The PDK used here is ASAP7 with modified .lib files: the timing, capacitance and power values were changed, while the .lef, .gds and wire RC files are unchanged. All results below are for the modified .lib, and differ from what the original PDK gives.

$ cat config.mk
export PLATFORM = asap7
export DESIGN_NAME = car_lane_tracker
export DESIGN_NICKNAME = d
export VERILOG_FILES = /design/src/rtl/car_dash_pkg.sv /design/src/rtl/car_tick_timer.sv /design/src/rtl/car_lane_tracker.sv
export SDC_FILE = /design/constraint.sdc
export NUM_CORES = 1
export LEC_CHECK = 0
export ABC_AREA = 1
export BC_NLDM_LIB_FILES = /design/modified/asap7sc7p5t_AO_RVT_FF_nldm_211120.lib /design/modified/asap7sc7p5t_INVBUF_RVT_FF_nldm_220122.lib /design/modified/asap7sc7p5t_OA_RVT_FF_nldm_211120.lib /design/modified/asap7sc7p5t_SIMPLE_RVT_FF_nldm_211120.lib /design/modified/asap7sc7p5t_SEQ_RVT_FF_nldm_220123.lib
export BUFFER_PORTS_ARGS = -buffer_cell BUFx2_ASAP7_75t_R
export CORE_UTILIZATION = 56
export CORNER = BC
export DETAILED_ROUTE_END_ITERATION = 8
export PLACE_DENSITY = 0.79
export SYNTH_ARGS = -nofsm -noshare
export SYNTH_HDL_FRONTEND = slang
export SYNTH_HIERARCHICAL = 1
export SYNTH_MINIMUM_KEEP_SIZE = 0
export SYNTH_SLANG_ARGS = --single-unit
$ cat constraint.sdc
# times in ps, capacitances in fF
create_clock -name clk -period 150 [get_ports clk]
set_clock_uncertainty 5 [all_clocks]
set_input_delay 30 -clock clk [delete_from_list [all_inputs] [get_ports clk]]
set_output_delay 30 -clock clk [all_outputs]
set_load 1 [all_outputs]
$ cat src/rtl/car_dash_pkg.sv
// Shared definitions for the Car_Dash game datapath.
//   - move_result encodings produced by the move/immunity evaluation stage
//   - default lane count
//   - lane tracker FSM state type
package car_dash_pkg;

  localparam logic [1:0] MOVE_NONE  = 2'b00;
  localparam logic [1:0] MOVE_LEFT  = 2'b10;  // position + 1
  localparam logic [1:0] MOVE_RIGHT = 2'b01;  // position - 1
  localparam logic [1:0] MOVE_CRASH = 2'b11;

  localparam int unsigned LANES = 6;

  typedef enum logic [1:0] {
    StRun,
    StWait,
    StOver
  } car_state_e;

endpackage

$ cat src/rtl/car_tick_timer.sv
// Game tick pacing counter.
// Counts enabled cycles and raises a one-cycle registered eval strobe every TICK_CYCLES of them.
// Ports:
//   clk_i      system clock
//   rst_ni     synchronous active-low reset
//   enable_i   count this cycle
//   restart_i  hold the counter at zero (takes priority over enable_i)
//   tick_o     combinational: this edge wraps the counter
//   eval_o     registered strobe, high in the cycle after a wrap edge
module car_tick_timer #(
  parameter int unsigned TICK_CYCLES = 50_000_000
) (
  input  logic clk_i,
  input  logic rst_ni,
  input  logic enable_i,
  input  logic restart_i,
  output logic tick_o,
  output logic eval_o
);

  localparam int unsigned CntW = (TICK_CYCLES > 1) ? $clog2(TICK_CYCLES) : 1;
  localparam logic [CntW-1:0] CntMax = CntW'(TICK_CYCLES - 1);

  logic [CntW-1:0] cnt_q, cnt_d;
  logic            eval_q, eval_d;

  always_comb begin
    cnt_d  = cnt_q;
    tick_o = 1'b0;
    if (restart_i) begin
      cnt_d = '0;
    end else if (enable_i) begin
      if (cnt_q == CntMax) begin
        cnt_d  = '0;
        tick_o = 1'b1;
      end else begin
        cnt_d = cnt_q + 1'b1;
      end
    end
  end

  assign eval_d = tick_o;

  always_ff @(posedge clk_i) begin
    if (!rst_ni) begin
      cnt_q  <= '0;
      eval_q <= 1'b0;
    end else begin
      cnt_q  <= cnt_d;
      eval_q <= eval_d;
    end
  end

  assign eval_o = eval_q;

endmodule

$ cat src/rtl/car_lane_tracker.sv
// Car_Dash lane tracker: paces game ticks, requests one move evaluation per tick, waits
// RESULT_LAT cycles, then commits move_result to lane position, lives and (optionally) score.
// Build option: define CAR_SCORE_EN to include the saturating score counter and score port.
// Ports:
//   clk          system clock
//   reset        synchronous active-low reset
//   enable       advance the tick counter while high
//   move_result  evaluation result: 00 none, 10 left (+1), 01 right (-1), 11 crash
//   eval         one-cycle strobe to the evaluation stage
//   position     current lane, zero-extended
//   lives        remaining lives
//   crash        one-cycle pulse on a committed crash
//   game_over    sticky, set when lives reach zero
//   score        committed safe ticks, saturating (CAR_SCORE_EN only)
module car_lane_tracker import car_dash_pkg::*; #(
  parameter int unsigned TICK_CYCLES = 50_000_000,
  parameter int unsigned RESULT_LAT  = 2,
  parameter int unsigned LANES       = car_dash_pkg::LANES,
  parameter int unsigned START_POS   = 2,
  parameter int unsigned START_LIVES = 3,
  parameter int unsigned SCORE_W     = 16
) (
  input  logic       clk,
  input  logic       reset,
  input  logic       enable,
  input  logic [1:0] move_result,
  output logic       eval,
  output logic [5:0] position,
  output logic [2:0] lives,
  output logic       crash,
  output logic       game_over
`ifdef CAR_SCORE_EN
  ,
  output logic [SCORE_W-1:0] score
`endif
);

  localparam int unsigned LatW = (RESULT_LAT > 0) ? $clog2(RESULT_LAT + 1) : 1;
  localparam logic [5:0] PosMax = 6'(LANES - 1);

  if (TICK_CYCLES < RESULT_LAT + 2) begin : g_chk_tick
    $error("TICK_CYCLES must be at least RESULT_LAT + 2");
  end
  if (LANES < 1 || LANES > 64 || START_POS >= LANES) begin : g_chk_lanes
    $error("LANES must be 1..64 and START_POS below LANES");
  end
  if (START_LIVES < 1 || START_LIVES > 7 || SCORE_W < 1) begin : g_chk_lives
    $error("START_LIVES must be 1..7 and SCORE_W at least 1");
  end

  car_state_e      state_q, state_d;
  logic [LatW-1:0] lat_q, lat_d;
  logic [5:0]      pos_q, pos_d;
  logic [2:0]      lives_q, lives_d;
  logic            crash_q, crash_d;
  logic            over_q, over_d;
  logic            tick;
`ifdef CAR_SCORE_EN
  logic [SCORE_W-1:0] score_q, score_d;
`endif

  // The counter is parked at zero outside RUN so the next tick is measured from the commit.
  car_tick_timer #(
    .TICK_CYCLES(TICK_CYCLES)
  ) u_tick_timer (
    .clk_i    (clk),
    .rst_ni   (reset),
    .enable_i (enable),
    .restart_i(state_q != StRun),
    .tick_o   (tick),
    .eval_o   (eval)
  );

  always_comb begin
    state_d = state_q;
    lat_d   = lat_q;
    pos_d   = pos_q;
    lives_d = lives_q;
    crash_d = 1'b0;
    over_d  = over_q;
`ifdef CAR_SCORE_EN
    score_d = score_q;
`endif
    unique case (state_q)
      StRun: begin
        if (tick) begin
          state_d = StWait;
          lat_d   = LatW'(RESULT_LAT);
        end
      end
      StWait: begin
        if (lat_q != '0) begin
          lat_d = lat_q - 1'b1;
        end else begin
          state_d = StRun;
          unique case (move_result)
            MOVE_LEFT:  if (pos_q < PosMax) pos_d = pos_q + 1'b1;
            MOVE_RIGHT: if (pos_q != '0) pos_d = pos_q - 1'b1;
            MOVE_CRASH: begin
              crash_d = 1'b1;
              if (lives_q != '0) lives_d = lives_q - 1'b1;
              if (lives_q <= 3'd1) begin
                over_d  = 1'b1;
                state_d = StOver;
              end
            end
            default: ;
          endcase
`ifdef CAR_SCORE_EN
          if (move_result != MOVE_CRASH && score_q != '1) score_d = score_q + 1'b1;
`endif
        end
      end
      StOver: ;
      default: state_d = StRun;
    endcase
  end

  always_ff @(posedge clk) begin
    if (!reset) begin
      state_q <= StRun;
      lat_q   <= '0;
      pos_q   <= 6'(START_POS);
      lives_q <= 3'(START_LIVES);
      crash_q <= 1'b0;
      over_q  <= 1'b0;
`ifdef CAR_SCORE_EN
      score_q <= '0;
`endif
    end else begin
      state_q <= state_d;
      lat_q   <= lat_d;
      pos_q   <= pos_d;
      lives_q <= lives_d;
      crash_q <= crash_d;
      over_q  <= over_d;
`ifdef CAR_SCORE_EN
      score_q <= score_d;
`endif
    end
  end

  assign position  = pos_q;
  assign lives     = lives_q;
  assign crash     = crash_q;
  assign game_over = over_q;
`ifdef CAR_SCORE_EN
  assign score     = score_q;
`endif

endmodule
$ cat asap7_excerpts/config.mk
# Some lines of asap7/config.mk
# A value set with ?= is a default, which the design's own settings replace.
export DONT_USE_CELLS          = *x1p*_ASAP7* *xp*_ASAP7*
export DONT_USE_CELLS          += SDF* ICG*
export MIN_ROUTING_LAYER       ?= M2
export MIN_CLK_ROUTING_LAYER   ?= M4
export MAX_ROUTING_LAYER       ?= M7
$ cat asap7_excerpts/tech.lef
# Some lines of asap7/lef/asap7_tech_1x_201209.lef
LAYER M1
  TYPE ROUTING ;
  DIRECTION VERTICAL ;
  PITCH 0.036 ;
  WIDTH 0.018 ;
END M1
LAYER M2
  TYPE ROUTING ;
  DIRECTION HORIZONTAL ;
  WIDTH 0.018 ;
  PITCH 0.045 0.036 ;
END M2
LAYER M3
  TYPE ROUTING ;
  DIRECTION VERTICAL ;
  PITCH 0.036 ;
  WIDTH 0.018 ;
END M3
LAYER M4
  TYPE ROUTING ;
  DIRECTION HORIZONTAL ;
  PITCH 0.048 ;
  WIDTH 0.024 ;
END M4
LAYER M5
  TYPE ROUTING ;
  DIRECTION VERTICAL ;
  PITCH 0.048 ;
  WIDTH 0.024 ;
END M5
LAYER M6
  TYPE ROUTING ;
  DIRECTION HORIZONTAL ;
  PITCH 0.064 ;
  WIDTH 0.032 ;
END M6
LAYER M7
  TYPE ROUTING ;
  DIRECTION VERTICAL ;
  PITCH 0.064 ;
  WIDTH 0.032 ;
  TYPE ROUTING ;
  DIRECTION VERTICAL ;
END M7
# Some lines of asap7/lef/asap7sc7p5t_28_R_1x_220121a.lef
SITE asap7sc7p5t
  CLASS CORE ;
  SIZE 0.054 BY 0.270 ;
END asap7sc7p5t
$ cat asap7_excerpts/setRC.tcl
# Some lines of asap7/setRC.tcl
# Resistance in kohm and capacitance in fF, per um of wire. Final timing uses extracted values instead.
set_layer_rc -layer M2 -resistance 4.62311E-02 -capacitance 1.84542E-01
set_layer_rc -layer M3 -resistance 3.63251E-02 -capacitance 1.53955E-01
set_layer_rc -layer M4 -resistance 2.03083E-02 -capacitance 1.89434E-01
set_layer_rc -layer M5 -resistance 1.93005E-02 -capacitance 1.71593E-01
set_layer_rc -layer M6 -resistance 1.18619E-02 -capacitance 1.76146E-01
set_layer_rc -layer M7 -resistance 1.25311E-02 -capacitance 1.47030E-01
set_wire_rc -signal -resistance 3.23151E-02 -capacitance 1.73323E-01
set_wire_rc -clock -resistance 5.13971E-02 -capacitance 1.44549E-01
$ cat asap7_excerpts/modified/cells.lib
/* modified .lib (not the original values) */
/* An excerpt, not the whole library; the values are the modified ones that the flow read. Cells:
   for some kinds of gate, the type with the most total area after synthesis (run 1). Some cells of
   the worst setup path after synthesis (run 1) are included. Delay tables are given for some arcs
   of that path, cut to the rows and columns near its slews and loads. Of an arc's conditions, only
   those that set its delay on the path are kept. The other tables are samples, cut to their first
   index points. Units and nominal conditions, the same in each file, are given once. Other cells,
   attributes and tables are omitted. */
/* /design/modified/asap7sc7p5t_AO_RVT_FF_nldm_211120.lib (modified) */
library (asap7sc7p5t_AO_RVT_FF_nldm_211120) {
  delay_model : table_lookup;
  capacitive_load_unit (1,ff);
  leakage_power_unit : "1pW";
  time_unit : "1ps";
  voltage_unit : "1V";
  input_threshold_pct_fall : 50;
  input_threshold_pct_rise : 50;
  nom_voltage : 0.77;
  output_threshold_pct_fall : 50;
  output_threshold_pct_rise : 50;
  slew_lower_threshold_pct_fall : 10;
  slew_lower_threshold_pct_rise : 10;
  slew_upper_threshold_pct_fall : 90;
  slew_upper_threshold_pct_rise : 90;
  lu_table_template (delay_template_7x7_x1) {
    variable_1 : input_net_transition;
    variable_2 : total_output_net_capacitance;
  }
  cell (AO21x1_ASAP7_75t_R) {
    area : 0.08748;
    pin (Y) {
      direction : output;
      function : "(A1 * A2) + (B)";
      timing () {
        related_pin : "B";
        timing_sense : positive_unate;
        timing_type : combinational;
        when : "(!A1 * A2)";
        cell_rise (delay_template_7x7_x1) {
          index_1 ("10, 20, 40");
          index_2 ("0.72, 1.44");
          values ( \
            "8.40058, 9.89626", \
            "9.90684, 11.4335", \
            "11.9244, 13.4577" \
          );
        }
      }
    }
    pin (A1) {
      direction : input;
      capacitance : 0.427806;
    }
    pin (A2) {
      direction : input;
      capacitance : 0.437579;
    }
    pin (B) {
      direction : input;
      capacitance : 0.437779;
    }
  }
  cell (AOI21x1_ASAP7_75t_R) {
    area : 0.11664;
    leakage_power () {
      value : 134.924;
    }
    pin (Y) {
      direction : output;
      function : "(!A1 * !B) + (!A2 * !B)";
    }
    pin (A1) {
      direction : input;
      capacitance : 0.855455;
    }
    pin (A2) {
      direction : input;
      capacitance : 0.751941;
    }
    pin (B) {
      direction : input;
      capacitance : 0.856718;
    }
  }
}
/* /design/modified/asap7sc7p5t_INVBUF_RVT_FF_nldm_220122.lib (modified) */
library (asap7sc7p5t_INVBUF_RVT_FF_nldm_211120) {
  lu_table_template (delay_template_7x7_x1) {
    variable_1 : input_net_transition;
    variable_2 : total_output_net_capacitance;
  }
  cell (BUFx3_ASAP7_75t_R) {
    area : 0.08748;
    leakage_power () {
      value : 215.267;
    }
    pin (Y) {
      direction : output;
      function : "A";
      timing () {
        related_pin : "A";
        timing_sense : positive_unate;
        timing_type : combinational;
        cell_rise (delay_template_7x7_x1) {
          index_1 ("5, 10, 20");
          index_2 ("1.44, 2.88, 5.76");
          values ( \
            "9.51126, 10.882, 13.2582", \
            "10.7648, 12.1176, 14.4848", \
            "12.9769, 14.3459, 16.7234" \
          );
        }
      }
    }
    pin (A) {
      direction : input;
      capacitance : 0.617227;
    }
  }
  cell (INVx1_ASAP7_75t_R) {
    area : 0.04374;
    leakage_power () {
      value : 39.1394;
    }
    pin (Y) {
      direction : output;
      function : "!A";
      timing () {
        related_pin : "A";
        timing_sense : negative_unate;
        timing_type : combinational;
        cell_rise (delay_template_7x7_x1) {
          index_1 ("10, 20, 40");
          index_2 ("1.44, 2.88");
          values ( \
            "9.64965, 13.847", \
            "12.7101, 17.6817", \
            "16.9248, 23.5848" \
          );
        }
      }
    }
    pin (A) {
      direction : input;
      capacitance : 0.451253;
    }
  }
}
/* /design/modified/asap7sc7p5t_OA_RVT_FF_nldm_211120.lib (modified) */
library (asap7sc7p5t_OA_RVT_FF_nldm_211120) {
  lu_table_template (delay_template_7x7_x1) {
    variable_1 : input_net_transition;
    variable_2 : total_output_net_capacitance;
  }
  cell (OAI21x1_ASAP7_75t_R) {
    area : 0.11664;
    leakage_power () {
      value : 141.025;
    }
    pin (Y) {
      direction : output;
      function : "(!A1 * !A2) + (!B)";
      timing () {
        related_pin : "A1";
        timing_sense : negative_unate;
        timing_type : combinational;
        cell_rise (delay_template_7x7_x1) {
          index_1 ("5, 10, 20");
          index_2 ("0.72, 1.44");
          values ( \
            "6.86169, 8.58604", \
            "8.21657, 9.91386", \
            "10.4777, 12.5771" \
          );
        }
      }
    }
    pin (A1) {
      direction : input;
      capacitance : 0.817879;
    }
    pin (A2) {
      direction : input;
      capacitance : 0.712087;
    }
    pin (B) {
      direction : input;
      capacitance : 0.910067;
    }
  }
}
/* /design/modified/asap7sc7p5t_SIMPLE_RVT_FF_nldm_211120.lib (modified) */
library (asap7sc7p5t_SIMPLE_RVT_FF_nldm_250407) {
  lu_table_template (delay_template_7x7) {
    variable_1 : input_net_transition;
    variable_2 : total_output_net_capacitance;
  }
  power_lut_template (power_template_7x7) {
    variable_1 : input_transition_time;
    variable_2 : total_output_net_capacitance;
  }
  cell (AND3x1_ASAP7_75t_R) {
    area : 0.08748;
    cell_leakage_power : 74.1546;
    leakage_power () {
      value : 74.1546;
    }
    pin (Y) {
      direction : output;
      function : "(A * B * C)";
      timing () {
        related_pin : "C";
        timing_sense : positive_unate;
        timing_type : combinational;
        cell_rise (delay_template_7x7) {
          index_1 ("5, 10");
          index_2 ("0.72, 1.44");
          values ( \
            "18.5052, 21.3186", \
            "19.2283, 22.0366" \
          );
        }
      }
    }
    pin (A) {
      direction : input;
      capacitance : 0.640256;
    }
    pin (B) {
      direction : input;
      capacitance : 0.600198;
    }
    pin (C) {
      direction : input;
      capacitance : 0.632509;
    }
  }
  cell (FAx1_ASAP7_75t_R) {
    area : 0.20412;
    cell_leakage_power : 157.064;
    leakage_power () {
      value : 157.064;
    }
    pin (CON) {
      direction : output;
      function : "(!A * !B) + (!A * !CI) + (!B * !CI)";
      timing () {
        related_pin : "A";
        timing_sense : negative_unate;
        timing_type : combinational;
        cell_rise (delay_template_7x7) {
          index_1 ("5, 10");
          index_2 ("0.72, 1.44");
          values ( \
            "12.501, 15.8651", \
            "13.7064, 17.0818" \
          );
        }
      }
    }
    pin (SN) {
      direction : output;
      function : "(A * B * !CI) + (A * !B * CI) + (!A * B * CI) + (!A * !B * !CI)";
    }
    pin (A) {
      direction : input;
      capacitance : 1.61419;
    }
    pin (B) {
      direction : input;
      capacitance : 1.77116;
    }
    pin (CI) {
      direction : input;
      capacitance : 1.30452;
    }
  }
  cell (NAND2x1_ASAP7_75t_R) {
    area : 0.08748;
    cell_leakage_power : 159.92;
    leakage_power () {
      value : 159.92;
    }
    pin (Y) {
      direction : output;
      function : "(!A) + (!B)";
      internal_power () {
        related_pin : "B";
        rise_power (power_template_7x7) {
          index_1 ("5, 10, 20");
          index_2 ("0.72, 1.44, 2.88");
          values ( \
            "0.378128, 0.413417, 0.445704", \
            "0.344875, 0.375492, 0.411102", \
            "0.333119, 0.351435, 0.376007" \
          );
        }
      }
    }
    pin (A) {
      direction : input;
      capacitance : 0.863184;
    }
    pin (B) {
      direction : input;
      capacitance : 0.86444;
    }
  }
  cell (NAND3x1_ASAP7_75t_R) {
    area : 0.16038;
    pin (Y) {
      direction : output;
      function : "(!A) + (!B) + (!C)";
      timing () {
        related_pin : "A";
        timing_sense : negative_unate;
        timing_type : combinational;
        cell_fall (delay_template_7x7) {
          index_1 ("5, 10");
          index_2 ("0.72, 1.44, 2.88");
          values ( \
            "3.22332, 4.12129, 5.86685", \
            "3.90055, 4.95674, 6.71394" \
          );
        }
      }
    }
    pin (A) {
      direction : input;
      capacitance : 1.13654;
    }
    pin (B) {
      direction : input;
      capacitance : 1.10557;
    }
    pin (C) {
      direction : input;
      capacitance : 1.06673;
    }
  }
  cell (NOR2x1_ASAP7_75t_R) {
    area : 0.08748;
    cell_leakage_power : 78.9014;
    leakage_power () {
      value : 78.9014;
    }
    pin (Y) {
      direction : output;
      function : "(!A * !B)";
      timing () {
        related_pin : "B";
        timing_sense : negative_unate;
        timing_type : combinational;
        cell_rise (delay_template_7x7) {
          index_1 ("5, 10");
          index_2 ("0.72, 1.44, 2.88");
          values ( \
            "4.83816, 6.42766, 9.49328", \
            "5.95411, 7.63838, 10.729" \
          );
        }
      }
      internal_power () {
        related_pin : "B";
        rise_power (power_template_7x7) {
          index_1 ("5, 10");
          index_2 ("0.72, 1.44");
          values ( \
            "0.944099, 0.965917", \
            "0.919841, 0.937935" \
          );
        }
      }
    }
    pin (A) {
      direction : input;
      capacitance : 0.936918;
    }
    pin (B) {
      direction : input;
      capacitance : 0.949603;
    }
  }
  cell (OR2x2_ASAP7_75t_R) {
    area : 0.08748;
    cell_leakage_power : 190.102;
    leakage_power () {
      value : 190.102;
    }
    pin (Y) {
      direction : output;
      function : "(A) + (B)";
    }
    pin (A) {
      direction : input;
      capacitance : 0.533931;
    }
    pin (B) {
      direction : input;
      capacitance : 0.531999;
    }
  }
  cell (OR3x1_ASAP7_75t_R) {
    area : 0.08748;
    pin (Y) {
      direction : output;
      function : "(A) + (B) + (C)";
      timing () {
        related_pin : "A";
        timing_sense : positive_unate;
        timing_type : combinational;
        cell_fall (delay_template_7x7) {
          index_1 ("5, 10, 20");
          index_2 ("0.72, 1.44");
          values ( \
            "15.8392, 18.0959", \
            "16.9229, 19.1712", \
            "19.4295, 21.6759" \
          );
        }
      }
    }
    pin (A) {
      direction : input;
      capacitance : 0.607936;
    }
    pin (B) {
      direction : input;
      capacitance : 0.570264;
    }
    pin (C) {
      direction : input;
      capacitance : 0.601029;
    }
  }
  cell (XOR2x2_ASAP7_75t_R) {
    area : 0.16038;
    cell_leakage_power : 179.801;
    leakage_power () {
      value : 179.801;
    }
    pin (Y) {
      direction : output;
      function : "(A * !B) + (!A * B)";
      timing () {
        related_pin : "A";
        timing_sense : non_unate;
        timing_type : combinational;
        cell_rise (delay_template_7x7) {
          index_1 ("5, 10");
          index_2 ("1.44, 2.88");
          values ( \
            "14.552, 16.1806", \
            "15.4763, 17.1075" \
          );
        }
      }
    }
    pin (A) {
      direction : input;
      capacitance : 0.906202;
    }
    pin (B) {
      direction : input;
      capacitance : 0.984383;
    }
  }
}
/* /design/modified/asap7sc7p5t_SEQ_RVT_FF_nldm_220123.lib (modified) */
library (asap7sc7p5t_SEQ_RVT_FF_nldm_220123) {
  lu_table_template (delay_template_7x7) {
    variable_1 : input_net_transition;
    variable_2 : total_output_net_capacitance;
  }
  power_lut_template (passive_power_template_7x1) {
    variable_1 : input_transition_time;
  }
  cell (DFFHQNx1_ASAP7_75t_R) {
    area : 0.2916;
    leakage_power () {
      value : 185.359;
    }
    pin (QN) {
      direction : output;
      function : "IQN";
      timing () {
        related_pin : "CLK";
        timing_sense : non_unate;
        timing_type : rising_edge;
        cell_fall (delay_template_7x7) {
          index_1 ("5, 10, 20");
          index_2 ("0.72, 1.44, 2.88, 5.76");
          values ( \
            "35.1209, 39.01, 45.3064, 54.9638", \
            "36.7831, 40.6756, 46.9736, 56.6299", \
            "39.7425, 43.6361, 49.9273, 59.5868" \
          );
        }
      }
    }
    pin (CLK) {
      direction : input;
      capacitance : 0.360187;
      internal_power () {
        when : "(!D * !QN)";
        fall_power (passive_power_template_7x1) {
          index_1 ("5, 10");
          values ( \
            "1.10951, 1.10055" \
          );
        }
      }
    }
    pin (D) {
      direction : input;
      capacitance : 0.428731;
    }
    ff (IQN,IQNN) {
      clocked_on : "CLK";
      next_state : "!D";
    }
  }
}
(results with the modified .lib)
Cells and area after synthesis (run 1), for the excerpt's cell types
instances and area
  cell              count  area of all instances (sq um)
  DFFHQNx1          42     12.247
  NAND2x1           80     6.998
  NOR2x1            57     4.986
  NAND3x1           19     3.047
  AOI21x1           24     2.799
  INVx1             42     1.837
  OAI21x1           10     1.166
  XOR2x2            7      1.123
  AO21x1            9      0.787
  AND3x1            5      0.437
  BUFx3             5      0.437
  OR2x2             5      0.437
  FAx1              1      0.204
  OR3x1             1      0.087
  other types (16)  56     6.721
  all cells         363    43.317

Cell delays on the worst setup path before layout (run 1)
Ideal clock, no wire load.

start of the path
  path type = register to register
  clock arrival at the launching flip-flop = 0.0 ps

arc by arc
  cell      pins       edges         slew at the input (ps)  output load (fF)  cell delay (ps)  arrival at the output (ps)
  DFFHQNx1  CLK to QN  rise to fall  0.0                     2.34              41.3             41.3
  INVx1     A to Y     fall to rise  23.9                    2.71              18.2             59.5
  NAND2x1   A to Y     rise to fall  23.6                    0.61              4.5              64.0
  OR3x1     A to Y     fall to fall  5.2                     0.95              16.6             80.6
  NOR2x1    B to Y     fall to rise  8.5                     1.13              6.6              87.2
  NAND3x1   A to Y     rise to fall  8.7                     1.90              5.3              92.5
  NOR2x1    B to Y     fall to rise  8.2                     0.63              5.3              97.8
  AND3x1    C to Y     rise to rise  6.5                     0.84              19.2             117.0
  AO21x1    B to Y     rise to rise  11.0                    1.31              9.8              126.8
  AND2x2    A to Y     rise to rise  8.0                     0.43              14.6             141.3

at the end point
  data arrival time = 141.3 ps
  data required time = 128.7 ps
  path slack = -12.7 ps

(results with the modified .lib)
==> flow_summary.json, run 1 <==
{
  "cts_sinks": 42,
  "max_freq_mhz": 6590,
  "num_rows": 32,
  "rsz0062_at_grt": "true",
  "start_util_pct": 57.3,
  "dieArea_um2": 117,
  "netlist_top_cells_count": "80 x NAND2x1, 57 x NOR2x1, 42 x DFFHQNx1, 42 x INVx1, 24 x AOI21x1",
  "viasPerCell": 5.84,
  "r2r_cells": 9,
  "hold_buffers": 0,
  "drtPass1Iterations": 3,
  "hold_ws_ps": 13.6,
  "post-route-min-period_ps": 152,
  "clk_pin_slew_ps": 20,
  "async_flop_share_pct": 0,
  "syn_area_um2": 43.3,
  "startpoint_type": "register",
  "yosysMostFrequentCell": "NAND2x1",
  "yosysSeqAreaShare_pct": 28.3,
  "numCtsBuffers": 5,
  "grt-busiest-layer": "M2",
  "syn_area_per_cell_um2": 0.119,
  "violations": "setup timing",
  "ff2ff_setup_slack_ps": -2,
  "post-route-drc-count": 0,
  "finalMaxSlewViolations": 0,
  "diodes": 0,
  "io-pin-count": 17,
  "worstPathRequired_ps": 168,
  "use_m4_pct": 1.75,
  "finalCritPeriodShare_pct": 101,
  "postRouteWirelength_um": 686,
  "drv_cap": 0,
  "use_m3_pct": 16.3,
  "power.total_mw": 0.912,
  "end_kind": "register",
  "utilization_pct": 68.5,
  "dp_cells": 488,
  "grt_max_degree": 15,
  "syn2layout_area_growth_pct": 19.5,
  "crit_arrival_ps": 170,
  "reg2reg_from": "u_tick_timer/cnt_q[17]$_SDFFE_PP0P_",
  "worstHoldStart": "reset",
  "holdPathStages": 4,
  "slowest_delay_ps": 45,
  "synth_cell_types": 30,
  "path_cells": "INVx2 > NAND2x1 > OR3x1 > NOR2x1 > NAND3x1 > NOR2x1 > AND3x1 > AO21x1 > AND2x2",
  "synth_area_leaders": "DFFHQNx1 28%, NAND2x1 16%, NOR2x1 12%, NAND3x1 7.0%, AOI21x1 6.5%",
  "root_buffer": "BUFx2",
  "gr-usage-m2_pct": 18.1,
  "antenna_left": 0,
  "synthFlopType": "DFFHQNx1",
  "grt_pass1_wl_um": 1180,
  "synth_cells": 363,
  "status": "finished with violations",
  "n_fill_cell": 408,
  "crit_type": "register to register",
  "min_to": "position[2]$_SDFFE_PN0P_",
  "crit_top_cell": "NOR2x1",
  "cpMaxStageDelayCell": "DFFHQNx1",
  "dp_hpwl_um": 562,
  "synth_largest_area_cell": "DFFHQNx1",
  "drt-initial-drc-count": 35,
  "grtUsageTotal_pct": 7.88,
  "rr_endpoint": "state_q[0]$_SDFFE_PN0P_",
  "grt_pass1_vias": 2866,
  "worstPathMaxFanout": 2,
  "cts_tree": "done",
  "power.leakage_nw": 57.0,
  "ys_ff_latch": 42,
  "vias": 2936,
  "synth_nets": 369,
  "htree_levels": 2,
  "place_area_um2": 50.3,
  "die_w_um": 10.8,
  "min_path_type": "input pin to register",
  "coreArea_um2": 75.6,
  "setup_slack_ps": -1.78,
  "overflow": 0,
  "layout-drive-gt1-share_pct": 31.2,
  "fin_area_um2": 51.7,
  "max_slew_margin_pct": 88.5,
  "die_h_um": 10.8,
  "yosys_warnings": 33,
  "gp_congestion": 0.566,
  "fin_nets": 444,
  "clock_latency_ps": 30,
  "yosys.area.top_type_share_pct": 28.3,
  "worst_pin_slew_ps": 36.9,
  "cts_buffer_depth": 2,
  "instances_no_fill": 503,
  "setup_tns_ps": -2.15,
  "hold_violations": 0,
  "setup_viol_count_final": 2,
  "peakVddDrop_v": 0.00548,
  "dp_slack_ps": -5.93,
  "power_density_nw_per_um2": 17600,
  "wl_per_cell_um": 1.36,
  "io_buffers": 16
}
registers in the layout (all words and copies together), names as in the netlist:
name                 cells
u_tick_timer/cnt_q      26
lat_q                    2
state_q                  2
u_tick_timer/eval_o      1
position                 6
crash                    1
game_over                1
lives                    3
critical path, delay by kind of cell, from the launching register on:
| kind | cells | cell delay, ps |
|---|---|---|
| AO/OA/AOI/OAI | 1 | 10 |
| buffers and inverters | 1 | 10 |
| flip-flops | 1 | 45 |
| AND/OR/NAND/NOR | 7 | 74 |
worst max path at each step:
stage | startpoint | end | slack [ps] | cells after the start
2_1_floorplan | u_tick_timer/cnt_q[19]$_SDFFE_PP0P_ | state_q[0]$_SDFFE_PN0P_ | -9 | 9
3_3_place_gp | u_tick_timer/cnt_q[19]$_SDFFE_PP0P_ | state_q[0]$_SDFFE_PN0P_ | -4 | 9
3_5_place_dp | u_tick_timer/cnt_q[19]$_SDFFE_PP0P_ | state_q[0]$_SDFFE_PN0P_ | -6 | 9
4_1_cts | u_tick_timer/cnt_q[17]$_SDFFE_PP0P_ | state_q[0]$_SDFFE_PN0P_ | -0.7 | 9
5_1_grt | u_tick_timer/cnt_q[19]$_SDFFE_PP0P_ | state_q[0]$_SDFFE_PN0P_ | -5 | 9
6_report | u_tick_timer/cnt_q[17]$_SDFFE_PP0P_ | state_q[0]$_SDFFE_PN0P_ | -2 | 9
logic make-up after synthesis:
group / count (synthesis) / synth area share, %
and+or+nand+nor: 195 / 45.9
buffers and inverters: 66 / 8.68
DFF: 42 / 28.3
AOI/OAI and AO/OA: 51 / 13.7
xor gates and xnor gates: 8 / 3.00
adders and majority gates: 1 / 0.471
timing repair:
action | in CTS | in global routing
gates resized for setup | 0 | 2
endpoints found under the hold margin | 0 | 0
pin swaps | 0 | 2
setup buffers | 3 | 4
setup endpoints to repair | 3 | 6
routing by layer:
metal	routed length, um	share of wire [%]
M7	0	0
M6	0	0
M4	38	5.5
M5	16	2.3
M2	289	42
M3	342	50
placed cells by master, fill, tap and decap left out:
master and n:
NAND2x1 80, BUFx3 58, NOR2x1 57, DFFHQNx1 42, INVx1 38, AOI21x1 24, BUFx2 21, NAND3x1 18
INVx2 15, OAI21x1 10, NOR3x1 9, AO21x1 9, NOR2x2 8, XOR2x2 7, NAND2x2 5, OR2x2 5
AND3x1 5, AND2x2 4, INVx4 3, OA21x2 3, AOI211x1 3, INVx3 2, OR4x1 2, INVx6 2
BUFx6f 2, XOR2x1 1, AO22x1 1, FAx1 1, BUFx5 1, OR3x1 1, NAND3x2 1, AOI221x1 1
report_power, final:
group	total (mW)	internal (mW)	switching, mW	leakage (nW)
clock	0.212	0.0913	0.121	0.716
sequential	0.642	0.640	0.00158	8.36
combinational	0.0589	0.0269	0.0319	48.0
total	0.912	0.758	0.154	57.0
cell type report:
type	instances	area, um2	area share [%]
multi-input cells	255	27.4	53.0
repair buffers	76	6.53	12.6
clock buffers	6	0.481	0.930
well taps	64	1.87	3.61
flip-flops and latches	42	12.2	23.7
inverters	58	2.97	5.75
clock inverters	2	0.204	0.394
No activity file was read; power rests on OpenSTA's default activity.
==> inputs of run 2 (changes only) <==
--- a/config.mk
+++ b/config.mk
@@ -11,7 +11,7 @@
 export CORE_UTILIZATION = 56
 export CORNER = BC
 export DETAILED_ROUTE_END_ITERATION = 8
-export PLACE_DENSITY = 0.79
+export PLACE_DENSITY = 0.82
 export SYNTH_ARGS = -nofsm -noshare
 export SYNTH_HDL_FRONTEND = slang
 export SYNTH_HIERARCHICAL = 1
(results with the modified .lib)
==> run 2 against run 1 <==
Compared with the run above:
- the flow still finishes with violations (setup timing)
- register-to-register slack got worse by 5 ps
- non-clock buffer count rose by 9
- worst hold slack barely moved
- final cell count rose by 1.8%
- first-iteration DRC count fell by 57%
- die area did not move
- global-route usage rose by 0.33 points
- largest power group unchanged
- core utilization rose by 1.0 points
- combinational power rose by 3%
- maximum frequency fell by 3.1%
==> flow_summary.json, run 2 (same netlist as run 1, synthesis figures left out) <==
{
  "status": "finished with violations",
  "violations": "setup timing",
  "post-route-min-period_ps": 157,
  "largest_register_ffs": 26,
  "crit_arrival_ps": 175,
  "max_freq_mhz": 6380,
  "worst_pin_slew_ps": 34.6,
  "rsz0062_at_grt": "true",
  "grt_max_degree": 15,
  "max_slew_margin_pct": 89.2,
  "slowest_delay_ps": 45,
  "worstPathMaxFanout": 2,
  "gr-usage-m2_pct": 18.2,
  "htree_levels": 2,
  "layout-drive-gt1-share_pct": 32.6,
  "io-pin-count": 17,
  "numCtsBuffers": 5,
  "worstPathRequired_ps": 168,
  "final_cell_mix": "80 x NAND2x1, 66 x BUFx3, 57 x NOR2x1",
  "cts_tree": "done",
  "diodes": 0,
  "dieArea_um2": 117,
  "power.leakage_nw": 59.2,
  "power_density_nw_per_um2": 17500,
  "syn2layout_area_growth_pct": 21.2,
  "use_m3_pct": 17.5,
  "utilization_pct": 69.5,
  "crit_top_cell": "NOR2x1",
  "fin_nets": 453,
  "vias": 3025,
  "top_register": "u_tick_timer/cnt_q",
  "finalCritPeriodShare_pct": 104,
  "finalMaxSlewViolations": 0,
  "path_cells": "INVx2 > NAND2x1 > OR3x1 > NOR2x1 > NAND3x1 > NOR2x1 > AND3x1 > AO21x1 > AND2x2",
  "grt_pass1_wl_um": 1230,
  "die_h_um": 10.8,
  "clk_pin_slew_ps": 21,
  "postRouteWirelength_um": 734,
  "peakVddDrop_v": 0.00458,
  "grt-busiest-layer": "M2",
  "cts_sinks": 42,
  "layout_commonest_cell": "NAND2x1",
  "coreArea_um2": 75.6,
  "cts_buffer_depth": 2,
  "min_path_type": "input pin to register",
  "drt-initial-drc-count": 15,
  "use_m4_pct": 1.68,
  "crit_buf_inv": 1,
  "dp_hpwl_um": 588,
  "viasPerCell": 5.91,
  "drtPass1Iterations": 3,
  "drv_cap": 0,
  "cpMaxStageDelayCell": "DFFHQNx1",
  "clock_latency_ps": 30,
  "root_buffer": "BUFx2",
  "crit_type": "register to register",
  "gp_congestion": 0.572,
  "power.total_mw": 0.916,
  "post-route-drc-count": 0,
  "grtUsageTotal_pct": 8.20,
  "wl_per_cell_um": 1.43,
  "setup_slack_ps": -6.65,
  "num_rows": 32,
  "setup_viol_count_final": 2,
  "startpoint_type": "register",
  "io_buffers": 16,
  "hold_violations": 0,
  "antenna_left": 0,
  "grt_pass1_vias": 3016,
  "crit_family": "simple AND/OR/NAND/NOR gates",
  "end_kind": "register",
  "die_w_um": 10.8,
  "start_util_pct": 57.3,
  "overflow": 0
}
## run 2: cell count changes in the layout (fill, tap and decap cells not counted), sizes merged
cell / delta
BUF: +9
## run 2: worst paths after layout
path                                                     startpoint                       end  slack [ps]  cells past startpoint
worst max-delay path            u_tick_timer/cnt_q[19]$_SDFFE_PP0P_   state_q[0]$_SDFFE_PN0P_          -7                      9
worst min-delay path                                          reset  position[3]$_SDFFE_PN0P_          14                      4
worst min register to register                lives[2]$_SDFFE_PN0P_     lives[2]$_SDFFE_PN0P_          34                      1
worst max register to register  u_tick_timer/cnt_q[19]$_SDFFE_PP0P_   state_q[0]$_SDFFE_PN0P_          -7                      9
## run 2: timing repair
| item | 4_1_cts | 5_1_grt |
|---|---|---|
| setup buffers | 5 | 12 |
| setup endpoints to repair | 3 | 8 |
| gates resized for setup | 0 | 3 |
| hold buffers | 0 | 0 |
| gates cloned | 0 | 0 |
| pin swaps | 3 | 6 |
## run 2: per-layer routing
metal	vias to the layer above	routed length, um
M1	1281	-
M2	1615	279
M3	110	383
M4	19	54
M5	0	16
M6	0	0
M7	-	0
## run 2: report_power, final
group | total [mW] | switching (mW) | internal, mW
clock network | 0.214 | 0.120 | 0.0939
logic | 0.0606 | 0.0324 | 0.0282
registers | 0.642 | 0.00159 | 0.640
total | 0.916 | 0.154 | 0.762
## run 2: through the flow
step                      setup TNS [ps]  hold slack, ps  setup WS [ps]  area (um2)  cells
final                              -8.03            13.6          -6.65        52.5    512
after global routing               -13.4            12.1          -7.65        52.5    512
after CTS                          -2.90            12.2          -2.90        51.4    500
after detailed placement           -13.4            34.1          -7.17        50.2    487
after global placement             -7.00            33.6          -4.75        50.2    487
after floorplan                    -18.2            30.6          -9.43        43.4    363
## run 2: worst min-delay path, cell delays in order
cell	delay (ps)
BUFx2	9
BUFx3	14
NAND2x1	6
AOI21x1	3
## run 2: final cells by class
| class | instances | area [um2] |
|---|---|---|
| timing repair buffer | 85 | 7.38 |
| multi-input combinational | 255 | 27.3 |
| clock inverter | 2 | 0.190 |
| clock buffer | 6 | 0.510 |
| tap | 64 | 1.87 |
| sequential | 42 | 12.3 |
| inverter | 58 | 2.99 |
| fill | 384 | 23.1 |
==> inputs of run 3 (changes only) <==
--- a/config.mk
+++ b/config.mk
@@ -8,10 +8,12 @@
 export ABC_AREA = 1
 export BC_NLDM_LIB_FILES = /design/modified/asap7sc7p5t_AO_RVT_FF_nldm_211120.lib /design/modified/asap7sc7p5t_INVBUF_RVT_FF_nldm_220122.lib /design/modified/asap7sc7p5t_OA_RVT_FF_nldm_211120.lib /design/modified/asap7sc7p5t_SIMPLE_RVT_FF_nldm_211120.lib /design/modified/asap7sc7p5t_SEQ_RVT_FF_nldm_220123.lib
 export BUFFER_PORTS_ARGS = -buffer_cell BUFx2_ASAP7_75t_R
-export CORE_UTILIZATION = 56
+export CORE_UTILIZATION = 40
 export CORNER = BC
+export CTS_BUF_LIST = BUFx4_ASAP7_75t_R BUFx8_ASAP7_75t_R BUFx16f_ASAP7_75t_R
+export CTS_CLUSTER_DIAMETER = 10
 export DETAILED_ROUTE_END_ITERATION = 8
-export PLACE_DENSITY = 0.82
+export PLACE_DENSITY = 0.63
 export SYNTH_ARGS = -nofsm -noshare
 export SYNTH_HDL_FRONTEND = slang
 export SYNTH_HIERARCHICAL = 1
(results with the modified .lib)
==> run 3 against run 2 <==
Compared with the run above:
- the flow still finishes with violations (setup timing)
- first-iteration DRC count grew 73%
- worst hold slack worse by 3.5 ps
- core utilization is 20 points lower
- sequential share of layout area about the same
- critical path type unchanged
- largest cell class unchanged
==> flow_summary.json, run 3 (same netlist as run 1, synthesis figures left out) <==
{
  "crit_type": "register to register",
  "overflow": 0,
  "hold_violations": 0,
  "layout-drive-gt1-share_pct": 31.8,
  "power.leakage_nw": 57.4,
  "wl_per_cell_um": 1.36,
  "grt_pass1_vias": 2776,
  "largest_register_ffs": 26,
  "final_cell_mix": "80 x NAND2x1, 62 x BUFx3, 57 x NOR2x1",
  "status": "finished with violations",
  "n_fill_cell": 543,
  "io-pin-count": 17,
  "die_h_um": 12.4,
  "grtUsageTotal_pct": 5.95,
  "post-route-min-period_ps": 151,
  "post-route-drc-count": 0,
  "dp_hpwl_um": 575,
  "root_buffer": "BUFx4",
  "cts_tree": "done",
  "crit_buf_inv": 1,
  "diodes": 0,
  "dieArea_um2": 154,
  "wl_m4_um": 33,
  "crit_family": "simple AND/OR/NAND/NOR gates",
  "r2r_cells": 9,
  "setup_slack_ps": -0.883,
  "violations": "setup timing",
  "finalMaxSlewViolations": 0,
  "crit_arrival_ps": 172,
  "worstPathMaxFanout": 2,
  "multiInputGateArea_um2": 27.3,
  "drt-initial-drc-count": 26,
  "cts_sinks": 42,
  "max_freq_mhz": 6630,
  "cpMaxStageDelayCell": "DFFHQNx1",
  "worst_pin_slew_ps": 35.7,
  "startpoint_type": "register",
  "max_slew_margin_pct": 88.9,
  "top_register": "u_tick_timer/cnt_q",
  "syn2layout_area_growth_pct": 21.0,
  "gp_congestion": 0.546,
  "instances_no_fill": 519,
  "drtPass1Iterations": 4,
  "peakVddDrop_v": 0.00734,
  "fin_nets": 448,
  "path_cells": "INVx2 > NAND2x1 > OR3x1 > NOR2x1 > NAND3x1 > NOR2x1 > AND3x1 > AO21x1 > AND2x2",
  "min_path_type": "input pin to register",
  "register_area_um2": 12.2,
  "die_w_um": 12.4,
  "dp_slack_ps": -7.39,
  "wl_m3_um": 352,
  "grt_max_degree": 15,
  "start_util_pct": 40.7,
  "rsz0062_at_grt": "true",
  "viasPerCell": 5.56,
  "worstPathRequired_ps": 171,
  "dp_cells": 502,
  "crit_top_cell": "NOR2x1",
  "m2Wirelength_um": 307,
  "power_density_nw_per_um2": 17800,
  "setup_viol_count_final": 1,
  "postRouteWirelength_um": 704,
  "clock_latency_ps": 34,
  "slowest_delay_ps": 42,
  "antenna_left": 0,
  "numCtsBuffers": 5,
  "vias": 2888,
  "io_buffers": 16,
  "holdPathStages": 4,
  "drv_cap": 0,
  "grt_pass1_wl_um": 1200,
  "dr.max_layer_used": "M5",
  "num_rows": 38,
  "finalCritPeriodShare_pct": 101,
  "end_kind": "register",
  "hold_buffers": 0,
  "htree_levels": 2,
  "cp.depth": 9,
  "clk_pin_slew_ps": 15,
  "cts_buffer_depth": 2,
  "layout_commonest_cell": "NAND2x1",
  "coreArea_um2": 106
}
-- run 3: cell types whose count changed in the layout (fill, tap and decap cells not counted), sizes merged --
| cell | before | now |
|---|---|---|
| BUF | 91 | 85 |
| INV | 60 | 61 |
-- run 3: path summary, 6_finish.rpt --
kind	slack (ps)	endpoint	from
min reg2reg	35	lives[2]$_SDFFE_PN0P_	lives[2]$_SDFFE_PN0P_
min	10	position[2]$_SDFFE_PN0P_	reset
max	-0.9	state_q[0]$_SDFFE_PN0P_	u_tick_timer/cnt_q[19]$_SDFFE_PP0P_
max reg2reg	-0.9	state_q[0]$_SDFFE_PN0P_	u_tick_timer/cnt_q[19]$_SDFFE_PP0P_
-- run 3: power breakdown --
| group | switching, mW | total (mW) | internal [mW] |
|---|---|---|---|
| sequential | 0.00154 | 0.646 | 0.645 |
| clock | 0.118 | 0.229 | 0.110 |
| combinational | 0.0321 | 0.0598 | 0.0277 |
-- run 3: final cells by class --
cell class	count	area share, %
Clock buffer	5	0.974
Tap cell	76	4.23
Clock inverter	3	0.473
Multi-Input combinational cell	255	52.1
Timing Repair Buffer	80	13.1
Sequential cell	42	23.4
Inverter	58	5.73
-- run 3: what timing repair did --
action / in CTS / in global routing
pin swaps: 3 / 3
setup buffers: 4 / 5
setup endpoints to repair: 2 / 4
resized for setup: 1 / 2
-- run 3: worst register-to-register path: cells and delay by family, from the launching register on --
| kind | cells | stage delay [ps] |
|---|---|---|
| DFF | 1 | 42 |
| AOI/OAI and AO/OA | 1 | 11 |
| and+or+nand+nor | 7 | 76 |
| buffers and inverters | 1 | 10 |
-- run 3: metrics by stage --
step / TNS [ps] / hold WS, ps / util, % / instance area (um2) / total power, mW
finish: -0.883 / 10.2 / 49.3 / 52.4 / 0.935
global route: -7.36 / 10.0 / 49.3 / 52.4 / 0.954
CTS: 0 / 10.1 / 48.8 / 51.9 / 0.942
detailed placement: -11.9 / 34.7 / 47.8 / 50.8 / 0.728
global placement: -7.00 / 34.0 / 47.8 / 50.8 / 0.727
floorplan: -18.2 / 30.6 / - / 43.4 / 0.713
-- run 3: metal layers --
| metal | track usage (%) | vias to the layer above |
|---|---|---|
| M4 | 1.63 | 12 |
| M5 | 1.33 | 0 |
| M7 | 0 | - |
| M6 | 0 | 0 |
| M2 | 13.8 | 1536 |
| M1 | - | 1272 |
| M3 | 12.2 | 68 |
